## config.mk

```make
export PLATFORM = ihp-sg13g2
export DESIGN_NAME = i2c_master_arbiter_flat
export DESIGN_NICKNAME = d
export VERILOG_FILES = /design/src/rtl/i2c_arb_pkg.sv /design/src/rtl/i2c_master_arbiter_if.sv /design/src/rtl/i2c_master_arbiter_rr_arbiter.sv /design/src/rtl/i2c_master_arbiter.sv /design/src/flat_wrapper.sv
export SDC_FILE = /design/constraint.sdc
export NUM_CORES = 1
export LEC_CHECK = 0
export ABC_AREA = 1
export BUFFER_PORTS_ARGS = -buffer_cell sg13g2_buf_2
export CAP_MARGIN = 5
export CORE_AREA = 20 20 173 176
export CTS_CLUSTER_DIAMETER = 200
export CTS_CLUSTER_SIZE = 8
export DETAILED_ROUTE_END_ITERATION = 8
export DIE_AREA = 0 0 193 196
export SLEW_MARGIN = 20
export SYNTH_ARGS = -nofsm -noshare
export SYNTH_HDL_FRONTEND = slang
export SYNTH_SLANG_ARGS = --single-unit
```

## constraint.sdc

```tcl
create_clock -name clk -period 3.3 [get_ports clk]
set_input_delay 0.165 -clock clk [delete_from_list [all_inputs] [get_ports clk]]
set_output_delay 0.165 -clock clk [all_outputs]
set_load 0.01 [all_outputs]
```

## src/rtl/i2c_arb_pkg.sv

```systemverilog
// Shared widths, FSM encoding and command record for the I2C master arbiter.
package i2c_arb_pkg;

    localparam int ADDR_W  = 7;
    localparam int DATA_W  = 8;
    localparam int TIMER_W = 17;

    localparam logic [1:0] ST_IDLE  = 2'd0;
    localparam logic [1:0] ST_ISSUE = 2'd1;
    localparam logic [1:0] ST_BUSY  = 2'd2;
    localparam logic [1:0] ST_DONE  = 2'd3;

    typedef struct packed {
        logic [ADDR_W-1:0] addr;
        logic [DATA_W-1:0] wdata;
        logic              rw;
    } i2c_cmd_t;

    // Index of the set bit of a one-hot vector of up to eight requesters.
    function automatic logic [2:0] onehot_idx(input logic [7:0] oh);
        logic [2:0] idx;
        idx = 3'd0;
        for (int i = 0; i < 8; i++) begin
            if (oh[i]) idx = 3'(i);
        end
        return idx;
    endfunction

endpackage

```

## src/rtl/i2c_master_arbiter_if.sv

```systemverilog
// Command/handshake bundle between the arbiter and the single I2C master controller.
interface i2c_master_arbiter_if;
    import i2c_arb_pkg::*;

    logic [ADDR_W-1:0] m_addr;
    logic [DATA_W-1:0] m_wdata;
    logic              m_rw;
    logic              m_enable;
    logic              m_ready;
    logic [DATA_W-1:0] m_rdata;

    modport master (
        output m_addr, m_wdata, m_rw, m_enable,
        input  m_ready, m_rdata
    );

    modport slave (
        input  m_addr, m_wdata, m_rw, m_enable,
        output m_ready, m_rdata
    );

endinterface

```

## src/rtl/i2c_master_arbiter_rr_arbiter.sv

```systemverilog
// Combinational round-robin pick: first set req bit after last_grant, wrapping.
module rr_arbiter #(
    parameter  int NREQ = 4,
    localparam int LG_W = (NREQ > 1) ? $clog2(NREQ) : 1
) (
    input  logic [NREQ-1:0] req,
    input  logic [LG_W-1:0] last_grant,
    output logic [NREQ-1:0] winner,
    output logic            valid
);

    localparam logic [LG_W:0] NREQ_W = (LG_W + 1)'(NREQ);

    logic [LG_W:0]   sum;
    logic [LG_W-1:0] idx;

    always_comb begin
        winner = '0;
        valid  = 1'b0;
        sum    = '0;
        idx    = '0;
        for (int off = 1; off <= NREQ; off++) begin
            sum = {1'b0, last_grant} + (LG_W + 1)'(off);
            idx = (sum >= NREQ_W) ? LG_W'(sum - NREQ_W) : LG_W'(sum);
            if (!valid && req[idx]) begin
                winner[idx] = 1'b1;
                valid       = 1'b1;
            end
        end
    end

endmodule

```

## src/rtl/i2c_master_arbiter.sv

```systemverilog
// Shares one I2C master between NREQ requesters: round-robin grant, enable/ready
// handshake with start and busy timeouts, read data and status back to the winner.
module i2c_master_arbiter
    import i2c_arb_pkg::*;
#(
    parameter int NREQ          = 4,
    parameter int START_TIMEOUT = 1024,
    parameter int BUSY_TIMEOUT  = 65535
) (
    input  logic                   clk,
    input  logic                   rst,
    input  logic [NREQ-1:0]        req,
    input  logic [ADDR_W*NREQ-1:0] req_addr,
    input  logic [DATA_W*NREQ-1:0] req_wdata,
    input  logic [NREQ-1:0]        req_rw,
    output logic [NREQ-1:0]        gnt,
    output logic [NREQ-1:0]        done,
    output logic                   err,
    output logic [DATA_W-1:0]      rdata,
    output logic [1:0]             dbg_state,
    i2c_master_arbiter_if.master   m
);

    localparam int LG_W = (NREQ > 1) ? $clog2(NREQ) : 1;
    localparam logic [TIMER_W-1:0] START_LIMIT = TIMER_W'(START_TIMEOUT - 1);
    localparam logic [TIMER_W-1:0] BUSY_LIMIT  = TIMER_W'(BUSY_TIMEOUT - 1);

    logic [1:0]         state;
    logic [TIMER_W-1:0] timer;
    logic [TIMER_W-1:0] timer_inc;
    logic [LG_W-1:0]    last_grant;
    logic [NREQ-1:0]    arb_winner;
    logic               arb_valid;
    i2c_cmd_t           sel_cmd;
    i2c_cmd_t           cmd_q;
    logic               enable_q;
    logic               err_q;
    logic [DATA_W-1:0]  rdata_q;

    rr_arbiter #(.NREQ(NREQ)) u_rr (
        .req        (req),
        .last_grant (last_grant),
        .winner     (arb_winner),
        .valid      (arb_valid)
    );

    always_comb begin
        sel_cmd = '0;
        for (int i = 0; i < NREQ; i++) begin
            if (arb_winner[i]) begin
                sel_cmd.addr  = req_addr[ADDR_W*i +: ADDR_W];
                sel_cmd.wdata = req_wdata[DATA_W*i +: DATA_W];
                sel_cmd.rw    = req_rw[i];
            end
        end
    end

    assign timer_inc = (&timer) ? timer : timer + 1'b1;

    // Requester handshake: req is a level held until done; gnt is high from
    // latch to done; done/err/rdata are a single registered completion beat.
    // Master handshake: enable asks for a transfer, ready falling acknowledges
    // the start, ready rising ends it. The command stays frozen meanwhile.
    always_ff @(posedge clk or posedge rst) begin
        if (rst) begin
            state      <= ST_IDLE;
            gnt        <= '0;
            done       <= '0;
            err        <= 1'b0;
            rdata      <= '0;
            cmd_q      <= '0;
            enable_q   <= 1'b0;
            err_q      <= 1'b0;
            rdata_q    <= '0;
            timer      <= '0;
            last_grant <= LG_W'(NREQ - 1);
        end else begin
            done <= '0;
            case (state)
                ST_IDLE: begin
                    timer <= '0;
                    if (m.m_ready && arb_valid) begin
                        gnt   <= arb_winner;
                        cmd_q <= sel_cmd;
                        err_q <= 1'b0;
                        state <= ST_ISSUE;
                    end
                end
                ST_ISSUE: begin
                    // A timeout on the limit cycle wins over a late ready edge.
                    if (timer == START_LIMIT) begin
                        enable_q <= 1'b0;
                        err_q    <= 1'b1;
                        state    <= ST_DONE;
                    end else if (!m.m_ready) begin
                        enable_q <= 1'b0;
                        timer    <= '0;
                        state    <= ST_BUSY;
                    end else begin
                        enable_q <= 1'b1;
                        timer    <= timer_inc;
                    end
                end
                ST_BUSY: begin
                    if (timer == BUSY_LIMIT) begin
                        err_q <= 1'b1;
                        state <= ST_DONE;
                    end else if (m.m_ready) begin
                        err_q <= 1'b0;
                        if (cmd_q.rw) rdata_q <= m.m_rdata;
                        state <= ST_DONE;
                    end else begin
                        timer <= timer_inc;
                    end
                end
                ST_DONE: begin
                    done       <= gnt;
                    err        <= err_q;
                    rdata      <= rdata_q;
                    last_grant <= LG_W'(onehot_idx(8'(gnt)));
                    gnt        <= '0;
                    timer      <= '0;
                    state      <= ST_IDLE;
                end
                default: state <= ST_IDLE;
            endcase
        end
    end

    assign m.m_addr   = cmd_q.addr;
    assign m.m_wdata  = cmd_q.wdata;
    assign m.m_rw     = cmd_q.rw;
    assign m.m_enable = enable_q;
    assign dbg_state  = state;

endmodule

```

## src/flat_wrapper.sv

```systemverilog
// flat-port wrapper written by rule: the top's interface ports become plain ports
module i2c_master_arbiter_flat import i2c_arb_pkg::*;
#(
    parameter int NREQ          = 4,
    parameter int START_TIMEOUT = 1024,
    parameter int BUSY_TIMEOUT  = 65535
)
  (clk, rst, req, req_addr, req_wdata, req_rw, gnt, done, err, rdata, dbg_state, m_m_addr, m_m_wdata, m_m_rw, m_m_enable, m_m_ready, m_m_rdata);
  i2c_master_arbiter_if m_i ();
  input  logic clk;
  input  logic rst;
  input  logic [NREQ-1:0] req;
  input  logic [ADDR_W*NREQ-1:0] req_addr;
  input  logic [DATA_W*NREQ-1:0] req_wdata;
  input  logic [NREQ-1:0] req_rw;
  output logic [NREQ-1:0] gnt;
  output logic [NREQ-1:0] done;
  output logic err;
  output logic [DATA_W-1:0] rdata;
  output logic [1:0] dbg_state;
  output wire logic [$bits(m_i.m_addr)-1:0] m_m_addr;
  output wire logic [$bits(m_i.m_wdata)-1:0] m_m_wdata;
  output wire logic [$bits(m_i.m_rw)-1:0] m_m_rw;
  output wire logic [$bits(m_i.m_enable)-1:0] m_m_enable;
  input wire logic [$bits(m_i.m_ready)-1:0] m_m_ready;
  input wire logic [$bits(m_i.m_rdata)-1:0] m_m_rdata;
  assign m_m_addr = m_i.m_addr;
  assign m_m_wdata = m_i.m_wdata;
  assign m_m_rw = m_i.m_rw;
  assign m_m_enable = m_i.m_enable;
  assign m_i.m_ready = m_m_ready;
  assign m_i.m_rdata = m_m_rdata;
  i2c_master_arbiter #(.NREQ(NREQ), .START_TIMEOUT(START_TIMEOUT), .BUSY_TIMEOUT(BUSY_TIMEOUT)) u_core (.clk(clk), .rst(rst), .req(req), .req_addr(req_addr), .req_wdata(req_wdata), .req_rw(req_rw), .gnt(gnt), .done(done), .err(err), .rdata(rdata), .dbg_state(dbg_state), .m(m_i));
endmodule
```

== Word level (Yosys, flattened, before mapping) ==
Index checks and enable logic that the tools add are counted.

* Register bits: 64
* Output and inout port bits: 36
* Bits of input ports: 79
* Word-level logic and storage cells: 129

* Magnitude comparators: 12
* Bitwise operators: 4
* Muxes and demuxes: 57
* Reductions and logical operators: 22
* Add/subtract/negate cells: 9
* Equality and inequality tests: 12

{| class="wikitable"
|+ Operators by type and width
! operator !! count
|-
| $mux W17 || 5
|-
| $mux W16 || 4
|-
| $pmux W17 S3 || 1
|-
| $mux W4 || 6
|-
| $mux W2 || 11
|-
| $mux W1 || 19
|-
| $add A17 B1 Y17 const B || 1
|-
| $eq A17 B10 Y1 const B || 1
|-
| $eq A17 B16 Y1 const B || 1
|-
| $reduce_and A17 Y1 || 1
|-
| $ge A3 B3 Y1 const B || 4
|-
| $lt A2 B3 Y1 const B || 4
|-
| $or A4 B4 Y4 || 3
|-
| $bmux W1 S2 || 4
|-
| $demux W1 S2 || 4
|-
| $ge A2 B1 Y1 const B || 4
|-
| $logic_and A1 B1 Y1 || 8
|-
| $pmux W2 S4 || 1
|-
| $pmux W4 S2 || 1
|-
| $reduce_and A4 Y1 || 2
|-
| $sub A2 B1 Y2 const B || 4
|-
| $add A2 B2 Y3 const B || 2
|-
| $ne A2 B2 Y1 const B || 3
|-
| $ne A3 B2 Y1 const B || 2
|-
| other kinds (14) || 20
|}

== Depth between registers and ports, before layout ==
Gate-level depths: netlist (run 1).

* Depth after elaboration: 19
* Mapped depth: 15
* Depth with buffers taken out: 13

== Modules after synthesis ==
From an unflattened synthesis (run 1), not the netlist that was laid out.

* Cells, all modules: 496
* Area total of the unflattened synthesis: 7,008.4 sq um

{| class="wikitable"
|+ By module, submodules not included
! module !! cells each !! sequential area each (sq um) !! instances !! area each (sq um)
|-
| i2c_master_arbiter || 416 || 3,135.3 || 1 || 6,317.1
|-
| rr_arbiter || 80 || 0.0 || 1 || 691.3
|}

== Worst setup path before layout (run 1) ==
OpenSTA, ideal clock, no wires.

* Path type: reg2reg
* Start: register u_core.timer[0]
* End: register u_core.timer[11]
* Clock period less this slack: 1.381 ns
* Library setup time: 0.127 ns
* Data required time: 3.173 ns
* Cell stages (with the launch flop): 13
* Data arrival time: 1.254 ns
* Setup slack: 1.919 ns
* Cell sequence: dfrbpq_1 > nand2_2 > nor2_2 > nand2_2 > or2_1 > buf_4 > nand3b_1 > nor2_2 > nand2_2 > buf_8 > o21ai_1 > nand2_1 > o21ai_1

* Word-level cells in the longest chain between the ends: 5
* Elaborated cells between the ends (all ways): 13
* Classes of those cells: 1 x add/sub; 4 x eq/ne; 6 x mux; 2 x reduce/logical

{| class="wikitable"
|+ RTL lines
! element !! RTL line !! RTL
|-
| start, declared || i2c_master_arbiter.sv:29 || <nowiki>logic [TIMER_W-1:0] timer;</nowiki>
|-
| start signal, assigned || i2c_master_arbiter.sv:101 || <nowiki>timer <= timer_inc;</nowiki>
|-
| start signal, assigned || i2c_master_arbiter.sv:113 || <nowiki>timer <= timer_inc;</nowiki>
|-
| $add A17 B1 Y17 or $reduce_and A17 Y1 (tied branches) || i2c_master_arbiter.sv:58 || <nowiki>assign timer_inc = (&timer) ? timer : timer + 1'b1;</nowiki>
|-
| $mux W17 || i2c_master_arbiter.sv:58 ||
|-
| $mux W17, on equally long branches || i2c_master_arbiter.sv:95, i2c_master_arbiter.sv:108 ||
|-
| $mux W17, on equally long branches || i2c_master_arbiter.sv:91, i2c_master_arbiter.sv:105 ||
|-
| $pmux W17 S3 || i2c_master_arbiter.sv:79 || <nowiki>case (state)</nowiki>
|}

Parallel ways exist; a longest one is shown, timed or not. The select of a mux whose other input is x is not followed.
A chain may end at the register's enable or synchronous reset.

== Final worst setup path (run 1) ==
* Start: register u_core.last_grant[0]
* End: register u_core.cmd_q, in the netlist u_core.m.m_wdata[7]

* Word-level cells in the longest chain between the ends: 19
* Elaborated cells between the ends (all ways): 67
* Classes of those cells: 8 x add/sub; 12 x order compare; 32 x mux; 3 x bitwise; 12 x reduce/logical

{| class="wikitable"
|+ RTL lines
! element !! RTL line !! RTL
|-
| start, declared || i2c_master_arbiter.sv:31 || <nowiki>logic [LG_W-1:0] last_grant;</nowiki>
|-
| start signal, assigned || i2c_master_arbiter.sv:76 || <nowiki>last_grant <= LG_W'(NREQ - 1);</nowiki>
|-
| start signal, assigned || i2c_master_arbiter.sv:120 || <nowiki>last_grant <= LG_W'(onehot_idx(8'(gnt)));</nowiki>
|-
| branches (longest 19 deep; another with $add A2 B1 Y3) || - ||
|-
| end signal, assigned || i2c_master_arbiter.sv:84 || <nowiki>cmd_q <= sel_cmd;</nowiki>
|-
| end, declared || i2c_master_arbiter.sv:35 || <nowiki>i2c_cmd_t cmd_q;</nowiki>
|}

Parallel ways; which one is timed is not known. The select of a mux whose other input is x is not followed.

==> results of run 1 <==
## sequential cells by signal, summed over array words and instances, names as in the netlist
register	count
u_core.err_q	1
u_core.m.m_enable	1
u_core.timer	17
u_core.last_grant	2
u_core.m.m_wdata	8
u_core.gnt	4
u_core.done	4
u_core.m.m_addr	7
u_core.m.m_rw	1
u_core.rdata_q	8
u_core.rdata	8
u_core.dbg_state	2
u_core.err	1
## cells by family after synthesis
logic type	count (synthesis)	share of synthesized area, %
AO/OA/AOI/OAI	63	8.35
AND/OR/NAND/NOR	278	33.4
XOR/XNOR	6	1.27
flip-flops	64	45.8
multiplexers	13	3.45
buffers and inverters	66	7.71
## metal layers
metal | routed length (um) | global-route usage, %
Metal2 | 6570 | 11.1
Metal3 | 8120 | 10.7
Metal4 | 252 | 0.0697
Metal5 | 5 | 0
## final cells by class
class | count | area, sq um | share of cell area [%]
Multi-Input combinational cell | 360 | 3180 | 37.0
Sequential cell | 64 | 3140 | 36.4
Timing Repair Buffer | 147 | 1280 | 14.8
Clock buffer | 17 | 749 | 8.71
Inverter | 47 | 259 | 3.02
## critical path, cell delays in order (launching register included)
cell and delay [ps]:
dfrbpq_1 240, buf_1 180, inv_2 100, nand2_1 70
nand2_1 90, nand2_1 50, o21ai_1 90, buf_1 170
nand4_1 70, nand3_1 230, buf_1 180, buf_1 160
a21oi_1 90, nor2b_1 120, nor2b_1 40
## placed cells by master (no fill, tap or decap), drive strengths merged
| master | netlist | layout |
|---|---|---|
| nand2 | 146 | 146 |
| nand4 | 7 | 7 |
| or2 | 1 | 1 |
| o21ai | 38 | 38 |
| nand3 | 28 | 28 |
| and2 | 1 | 1 |
| nor4 | 2 | 2 |
| nor3 | 9 | 9 |
| nor2 | 28 | 28 |
| mux2 | 13 | 13 |
| nand2b | 20 | 20 |
| inv | 47 | 47 |
| buf | 19 | 164 |
| nand3b | 2 | 2 |
| xnor2 | 6 | 6 |
| dfrbpq | 64 | 64 |
| a21oi | 25 | 25 |
| nor2b | 34 | 34 |
## synth_stat cells (6+ instances only)
cell	number	area share (%)
nor2b_1	34	4.5
xnor2_1	6	1.3
nand2b_1	20	2.7
nand2_2	8	1.3
inv_1	45	3.6
nor2_1	24	2.5
o21ai_1	38	5.0
nor3_1	7	0.93
a21oi_1	25	3.3
nand2_1	138	15
nand4_1	7	1.1
dfrbpq_1	64	46
mux2_1	13	3.4
buf_4	8	1.7
nand3_1	28	3.7
## through the flow
step           setup slack [ps]  hold slack, ps  area, sq um  total power (W)
4_1_cts                    1340            33.2         8600          0.00375
6_report                   1320            51.4         8600          0.00372
3_3_place_gp               1370             280         7850          0.00273
5_1_grt                    1100            40.1         8600          0.00395
2_1_floorplan              1810             266         6850          0.00239
3_5_place_dp               1350             282         7850          0.00274
## how the worst max path moves through the flow
stage,cells after the start,from,endpoint
after floorplan,1,rst,u_core.dbg_state[0]
after global placement,14,u_core.last_grant[0],u_core.m.m_wdata[7]
after detailed placement,14,u_core.last_grant[0],u_core.m.m_wdata[7]
after CTS,14,u_core.last_grant[0],u_core.m.m_wdata[7]
after global routing,15,u_core.last_grant[0],u_core.m.m_addr[0]
final,14,u_core.last_grant[0],u_core.m.m_wdata[7]
## power by group
part | switching [W] | internal (W) | total [W]
clock | 0.000270 | 0.000723 | 0.000994
sequential | 0.000101 | 0.00141 | 0.00152
combinational | 0.000695 | 0.000512 | 0.00121
total | 0.00107 | 0.00265 | 0.00372
==> reports/qor.yml, run 1 <==
clocking:
  insertion_delay_ps: 290
  clkTransAtPathRegs_ps: 30
  cts_setup_buffers: 0
  cts_max_level: 4
  cts_max_path_buffers: 2
  cts_made_buffers: 17
  cts-root-buf: "buf_8"
  ctsResizeCount: 0
  cts_sinks: 64
  tritoncts: "built"
  ctsHoldBuffers: 0
layout:
  fin_nets: 716
  areaGrowthSynthToFinish_pct: 25.7
  stdcell_count: 635
  fill_cells: 1509
  drive_above_1_share_pct: 23.3
  post-route-util_pct: 37.3
  diodes: 0
logic_synthesis:
  avgSynthCellArea_sq_um: 14.0
  yosys_most_used_dff: "dfrbpq_1"
  seq_area_frac_synth_pct: 45.8
  ys_ff_latch: 64
  ys_types: 25
  syn_inst: 490
  ys_warn_count: 1
  synth_area_sq_mm: 0.00685
  synth_fp_nets: 569
sta:
  finalHoldViolations: 0
  drv_fanout: 1
  finalSetupViolations: 0
  final.setup.tns_ps: 0
  fmax_mhz: 506
  worst_pin_slew_ps: 422
  fin_crit_sh_pct: 59.9
  slew_headroom_pct: 83.2
  skew_ps: 7.96
  rsz0062_at_grt: "no"
  slew_viol_final: 0
  fin_crit_ps: 1980
floorplan:
  start_util_pct: 29.7
  fp.dieW_um: 193
  core_area_sq_mm: 0.0231
  die_h_um: 196
  die-area_sq_mm: 0.0378
  nWellTaps: 0
  pin_count: 115
  row_count: 40
placed_design:
  place_congestion: 0.617
  portBuffers: 114
  hpwl_mm: 12.3
  placed_cells: 618
critical_path:
  cp-start-kind: "flop"
  cp_max_fo: 8
  r2r-end: "u_core.m.m_wdata[7]"
  cp.required_ps: 3470
  endpoint_kind: "flop"
  r2r-start: "u_core.last_grant[0]"
  rrSetupSlack_ps: 1320
  crit_type: "flop to flop"
  cp.arrival_ps: 2150
  worst_r2r_path_depth: 14
global_route:
  antenna_found_initial: 0
  grt_overflow: 0
  grt_max_degree: 17
  grt_pass1_wl_mm: 23.6
  grt_pass1_vias: 3788
  gr-usage-all-layers_pct: 5.48
worst_hold_path:
  min_to: "u_core.rdata_q[0]"
  hold_path_class: "input pin to flop"
  min-delay-start: "m_m_rdata[0]"
  hold_path_depth: 3
run_status:
  failed_checks: "max-fanout violations"
  status: "finished, violations left"
detailed_routing:
  drt-vias-per-instance: 5.51
  drt_first_pass_iters: 4
  routedWlPerCell_um: 23.5
  drtIter0Drc: 116
  routed_wl_mm: 15.0
  drcViolationCount: 0
  num_vias: 3498
  detail-route-antenna-nets: 0
power_and_ir_drop:
  power.leakage_nw: 953
  vdd_ir_drop_max_uv: 5410
  power.density_mw_per_mm2: 432
run:
  maxCapViolCount: 0
No activity file was read; power rests on OpenSTA's default activity.
==> inputs of run 2 (changes only) <==
clock period = 1.65 ns   (was 3.3 ns; I/O delays follow)
==> run 2 against run 1 <==
  * The flow still finishes with violations (max-fanout violations)
  * First-iteration DRC count shrank 9.5%
  * Core utilization increased by 1.9 points
  * Sequential share of layout area fell by 1.7 points
  * Worst setup slack lost 1200 ps
  * Critical path type unchanged
  * Highest routed layer is now Metal4
==> reports/qor.yml, run 2 (synthesized netlist as in run 1, its figures left out) <==
detailed_routing:
  num_vias: 3572  # was 3498
  dr_wl_metal4_um: 150  # was 252 um
  routed_wl_mm: 15.4  # was 15.0 mm
  wl_metal3_mm: 8.33  # was 8.12 mm
  drtIter0Drc: 105  # was 116
  drcViolationCount: 0  # unchanged
  drt-vias-per-instance: 5.36  # was 5.51
  drt_first_pass_iters: 4  # unchanged
  metal2_length_mm: 6.93  # was 6.57 mm
  detail-route-antenna-nets: 0  # unchanged
  routedWlPerCell_um: 23.1  # was 23.5 um
sta:
  fin_crit_ps: 1540  # was 1980 ps
  holdWs_ps: 53.1  # was 51.4 ps
  drv_fanout: 1  # unchanged
  slew_viol_final: 0  # unchanged
  slew_headroom_pct: 81.7  # was 83.2%
  fin_crit_sh_pct: 93.4  # was 59.9%
  skew_ps: 4.95  # was 7.96 ps
  worst_pin_slew_ps: 459  # was 422 ps
  finalSetupViolations: 0  # unchanged
  fmax_mhz: 649  # was 506 MHz
  finalHoldViolations: 0  # unchanged
  layout_setup_ws_ps: 109  # was 1320 ps
critical_path:
  cp_max_fo: 6  # was 8
  crit_path_frequent_cell: "nand2_1"  # was buf_1
  slowest_stage: "dfrbpq_2"  # was dfrbpq_1
  cp.required_ps: 1820  # was 3470 ps
  slowest_delay_ps: 200  # was 240 ps
  endpoint_kind: "flop"  # unchanged
  crit_type: "flop to flop"  # unchanged
  path_cells: "buf_1, nand2_1, nand2_1, o21ai_1, buf_2, buf_1, nor3_1, nor2_1, nand2_2, buf_4, buf_2, nand2_1, nand3_1, nor2b_1, nor2b_1"  # was buf_1, inv_2, nand2_1, nand2_1, nand2_1, o21ai_1, buf_1, nand4_1, nand3_1, buf_1, buf_1, a21oi_1, nor2b_1, nor2b_1
  cp.arrival_ps: 1710  # was 2150 ps
  cp-start-kind: "flop"  # unchanged
run_status:
  status: "finished, violations left"  # unchanged
  failed_checks: "max-fanout violations"  # unchanged
floorplan:
  pin_count: 115  # unchanged
  nWellTaps: 0  # unchanged
  die_h_um: 196  # unchanged
  core_area_sq_mm: 0.0231  # unchanged
  start_util_pct: 29.7  # unchanged
  die-area_sq_mm: 0.0378  # unchanged
  row_count: 40  # unchanged
  fp.dieW_um: 193  # unchanged
worst_hold_path:
  hold_path_class: "input pin to flop"  # unchanged
placed_design:
  pre_cts_ws_ps: 16.6  # was 1350 ps
  place_congestion: 0.619  # was 0.617
  hpwl_mm: 12.3  # about the same
  portBuffers: 114  # unchanged
layout:
  areaGrowthSynthToFinish_pct: 31.9  # was 25.7%
  drive_above_1_share_pct: 26.1  # was 23.3%
  fill_cells: 1505  # was 1509
  largest_reg_flops: 17  # unchanged
  final_cell_mix: "133 x nand2_1, 124 x buf_2, 63 x dfrbpq_1"  # was 138 x nand2_1, 115 x buf_2, 64 x dfrbpq_1
  regMostFlops: "u_core.timer"  # unchanged
  regArea_sq_mm: 0.00314  # about the same
  diodes: 0  # unchanged
  fin_nets: 747  # was 716
  final_common_cell: "nand2_1"  # unchanged
  multi_input_area_sq_mm: 0.00320  # was 0.00318 sq mm
  post-route-util_pct: 39.1  # was 37.3%
clocking:
  cts_max_level: 4  # unchanged
  cts_max_path_buffers: 2  # unchanged
  insertion_delay_ps: 290  # about the same
  clkTransAtPathRegs_ps: 30  # about the same
  cts-root-buf: "buf_8"  # unchanged
  cts_made_buffers: 17  # unchanged
  cts_sinks: 64  # unchanged
  tritoncts: "built"  # unchanged
power_and_ir_drop:
  power.density_mw_per_mm2: 862  # was 432 mW/mm^2
  vdd_ir_drop_max_uv: 69900  # was 5410 uV
  power.leakage_nw: 930  # was 953 nW
run:
  maxCapViolCount: 0  # unchanged
global_route:
  grt_max_degree: 17  # unchanged
  grt_overflow: 0  # unchanged
  gr-usage-all-layers_pct: 5.51  # was 5.48%
  grt_pass1_vias: 3906  # was 3788
  antenna_found_initial: 0  # unchanged
  grt_pass1_wl_mm: 23.7  # was 23.6 mm
==> run 2: cell count changes in the layout (fill, tap and decap cells not counted), moves of 2 or more <==
cell / delta
nand2_2: +5
buf_2: +9
buf_8: +2
buf_1: +4
dlygate4sd3_1: +8
buf_4: +8
nand2_1: -5
==> run 2: routing by layer <==
layer   share of wire (%)  GRT usage [%]
Metal5                  0              0
Metal4               0.97              0
Metal3                 54           11.1
Metal2                 45           10.8
==> run 2: cell type report <==
class | count | area share (%)
multi-input combinational | 360 | 35.5
sequential | 64 | 34.7
timing repair buffer | 178 | 18.6
clock buffer | 17 | 8.30
inverter | 47 | 2.87
==> run 2: power breakdown <==
| group | internal, W | switching [W] | total [W] |
|---|---|---|---|
| combinational | 0.00128 | 0.00149 | 0.00277 |
| clock | 0.00145 | 0.000533 | 0.00198 |
| sequential | 0.00283 | 0.000200 | 0.00303 |
| total | 0.00555 | 0.00223 | 0.00778 |
==> run 2: per-stage QoR <==
step,total power (W),instances,TNS (ps),instance area (sq um)
final,0.00778,666,0,9030
after global routing,0.00825,666,-116,9030
after CTS,0.00765,654,0,8870
after detailed placement,0.00562,629,0,7990
after global placement,0.00560,629,0,7990
after floorplan,0.00479,490,0,6850
==> run 2: path summary, 6_finish.rpt <==
| path | start | end | slack [ps] | depth (start not counted) |
|---|---|---|---|---|
| min in group asynchronous | rst | u_core.m.m_addr[4] | 100 | 2 |
| max reg2reg | u_core.last_grant[0] | u_core.m.m_wdata[0] | 110 | 15 |
| min reg2reg | u_core.rdata_q[7] | u_core.rdata_q[7] | 290 | 2 |
| min | m_m_ready | u_core.dbg_state[1] | 50 | 4 |
| max | u_core.last_grant[0] | u_core.m.m_wdata[0] | 110 | 15 |
| max in group asynchronous | rst | u_core.gnt[0] | 1030 | 4 |
==> run 2: what timing repair did <==
item / CTS / global route
setup buffers: 0 / 12
pin swaps: 0 / 8
hold endpoints to repair: 8 / 0
cloned: 0 / 0
endpoints found under the setup margin: 1 / 23
gates resized for setup: 1 / 18
hold buffers: 8 / 0
==> run 2: critical path: cells and delay by family, from the launching register on <==
family | cells | cell delay [ps]
AND/OR/NAND/NOR | 9 | 580
flip-flops | 1 | 200
AO/OA/AOI/OAI | 1 | 130
buffers and inverters | 5 | 500
==> inputs of run 3 (changes only) <==
SKIP_CTS_REPAIR_TIMING = 1   (was default)
clock period = 1.55 ns   (was 1.65 ns; I/O delays follow)
==> run 3 against run 2 <==
  * Critical path depth decreased by 2
  * Via count increased by 1.8%
  * Largest cell class unchanged
  * Die area unchanged
  * The flow still finishes with violations (max-fanout violations)
  * Critical endpoint is now u_core.m.m_rw
==> reports/qor.yml, run 3 (synthesized netlist as in run 1, its figures left out) <==
critical_path:
  cp_max_fo: 7  # was 6
  slowest_stage: "dfrbpq_2"  # unchanged
  path_delay_family: "simple AND/OR/NAND/NOR gates"  # unchanged
  crit_type: "flop to flop"  # unchanged
  cp.arrival_ps: 1660  # was 1710 ps
  endpoint_kind: "flop"  # unchanged
  slowest_delay_ps: 220  # was 200 ps
  critPathBufInv: 2  # was 5
  cp-start-kind: "flop"  # unchanged
  path_cells: "xnor2_1, buf_1, nand2_1, nand2_2, nand2_2, a21oi_2, nor2_2, nand2_2, buf_1, nand2_1, nand3_1, nor2b_1, nor2b_1"  # was buf_1, nand2_1, nand2_1, o21ai_1, buf_2, buf_1, nor3_1, nor2_1, nand2_2, buf_4, buf_2, nand2_1, nand3_1, nor2b_1, nor2b_1
  cp.required_ps: 1720  # was 1820 ps
  crit_path_frequent_cell: "nand2_2"  # was nand2_1
placed_design:
  hpwl_mm: 12.3  # about the same
  portBuffers: 114  # unchanged
  place_congestion: 0.622  # was 0.619
floorplan:
  fp.dieW_um: 193  # unchanged
  start_util_pct: 29.7  # unchanged
  nWellTaps: 0  # unchanged
  pin_count: 115  # unchanged
  core_area_sq_mm: 0.0231  # unchanged
  die-area_sq_mm: 0.0378  # unchanged
  row_count: 40  # unchanged
  die_h_um: 196  # unchanged
layout:
  final_common_cell: "buf_2"  # was nand2_1
  drive_above_1_share_pct: 28.4  # was 26.1%
  largest_reg_flops: 17  # unchanged
  regArea_sq_mm: 0.00314  # about the same
  final_cell_mix: "127 x buf_2, 125 x nand2_1, 62 x dfrbpq_1"  # was 133 x nand2_1, 124 x buf_2, 63 x dfrbpq_1
  fill_cells: 1464  # was 1505
  regMostFlops: "u_core.timer"  # unchanged
  fin_nets: 757  # was 747
  diodes: 0  # unchanged
  multi_input_area_sq_mm: 0.00326  # was 0.00320 sq mm
  areaGrowthSynthToFinish_pct: 34.8  # was 31.9%
  post-route-util_pct: 40.0  # was 39.1%
power_and_ir_drop:
  p_seq_share_pct: 37.9  # was 39.0%
  power.density_mw_per_mm2: 925  # was 862 mW/mm^2
  p_int_w: 0.00606  # was 0.00555 W
  p_sw_share_pct: 29.0  # was 28.6%
  p_clk_share_pct: 25.0  # was 25.4%
  p_sw_w: 0.00248  # was 0.00223 W
  combPwrFrac_pct: 37.1  # was 35.6%
  power.leakage_nw: 926  # was 930 nW
  vdd_ir_drop_max_uv: 15800  # was 69900 uV
global_route:
  grt_overflow: 0  # unchanged
  gr-usage-all-layers_pct: 5.53  # was 5.51%
  grt_pass1_vias: 3812  # was 3906
  grt_pass1_wl_mm: 23.6  # was 23.7 mm
  grt_max_degree: 17  # unchanged
  antenna_found_initial: 0  # unchanged
detailed_routing:
  routedWlPerCell_um: 23.1  # about the same
  drcViolationCount: 0  # unchanged
  drt-vias-per-instance: 5.38  # was 5.36
  drt_first_pass_iters: 4  # unchanged
  num_vias: 3635  # was 3572
  drtIter0Drc: 151  # was 105
  routed_wl_mm: 15.6  # was 15.4 mm
  detail-route-antenna-nets: 0  # unchanged
sta:
  final.setup.tns_ps: 0  # unchanged
  finalHoldViolations: 0  # unchanged
  finalSetupViolations: 0  # unchanged
  fmax_mhz: 673  # was 649 MHz
  skew_ps: 12.1  # was 4.95 ps
  slew_viol_final: 0  # unchanged
  slew_headroom_pct: 82.9  # was 81.7%
  drv_fanout: 1  # unchanged
  worst_pin_slew_ps: 429  # was 459 ps
  fin_crit_ps: 1490  # was 1540 ps
  rsz0062_at_grt: "yes"
  fin_crit_sh_pct: 95.9  # was 93.4%
clocking:
  clkTransAtPathRegs_ps: 30  # about the same
  insertion_delay_ps: 300  # was 290 ps
  cts_max_level: 4  # unchanged
  cts_max_path_buffers: 2  # unchanged
  tritoncts: "built"  # unchanged
  cts_sinks: 64  # unchanged
  cts_made_buffers: 17  # unchanged
  cts-root-buf: "buf_8"  # unchanged
run_status:
  status: "finished, violations left"  # unchanged
  failed_checks: "max-fanout violations"  # unchanged
run:
  maxCapViolCount: 0  # unchanged
worst_hold_path:
  hold_path_class: "input pin to flop"  # unchanged
==> run 3: area by class of cell <==
| class | count | share of cell area, % |
|---|---|---|
| sequential | 64 | 34.0 |
| inverter | 47 | 2.85 |
| timing repair buffer | 188 | 19.6 |
| multi-input combinational | 360 | 35.4 |
| clock buffer | 17 | 8.12 |
==> run 3: worst paths after layout <==
path,to,slack (ps),start,cells after the start
max,u_core.m.m_rw,60,u_core.last_grant[0],13
min,u_core.dbg_state[1],60,m_m_ready,4
max reg2reg,u_core.m.m_rw,60,u_core.last_grant[0],13
min reg2reg,u_core.done[0],290,u_core.gnt[0],1
max in group asynchronous,u_core.rdata[1],1020,rst,4
min in group asynchronous,u_core.m.m_addr[0],70,rst,2
==> run 3: per-stage QoR <==
step           power [W]  cells  worst slack (ps)  hold slack, ps  area [sq um]
2_1_floorplan    0.00510    490               144             192          6850
4_1_cts          0.00823    646             -23.5           -51.0          8810
3_3_place_gp     0.00605    629              1.47             255          8060
3_5_place_dp     0.00607    629             -14.1             259          8060
5_1_grt          0.00904    676             -64.4            60.9          9230
6_report         0.00853    676              63.2            59.0          9230
==> run 3: metal layers <==
layer	vias up	wire [um]	global-route usage [%]
Metal5	-	0	0
Metal4	0	283	0.0348
Metal3	60	8410	10.9
Metal2	1586	6930	11.2
Metal1	1989	-	-
==> run 3: power by group through the flow <==
stage          clock [W]  sequential [W]  combinational (W)
3_3_place_gp           0         0.00324            0.00281
3_5_place_dp           0         0.00325            0.00282
6_report         0.00213         0.00324            0.00317
4_1_cts          0.00216         0.00324            0.00282
2_1_floorplan          0         0.00327            0.00183
5_1_grt          0.00224         0.00330            0.00351
==> run 3: worst register-to-register path: stages, from the launching register on <==
cell	delay, ps
dfrbpq_2	220
xnor2_1	170
buf_1	110
nand2_1	60
nand2_2	90
nand2_2	60
a21oi_2	80
nor2_2	70
nand2_2	120
buf_1	110
nand2_1	50
nand3_1	110
nor2b_1	80
nor2b_1	40
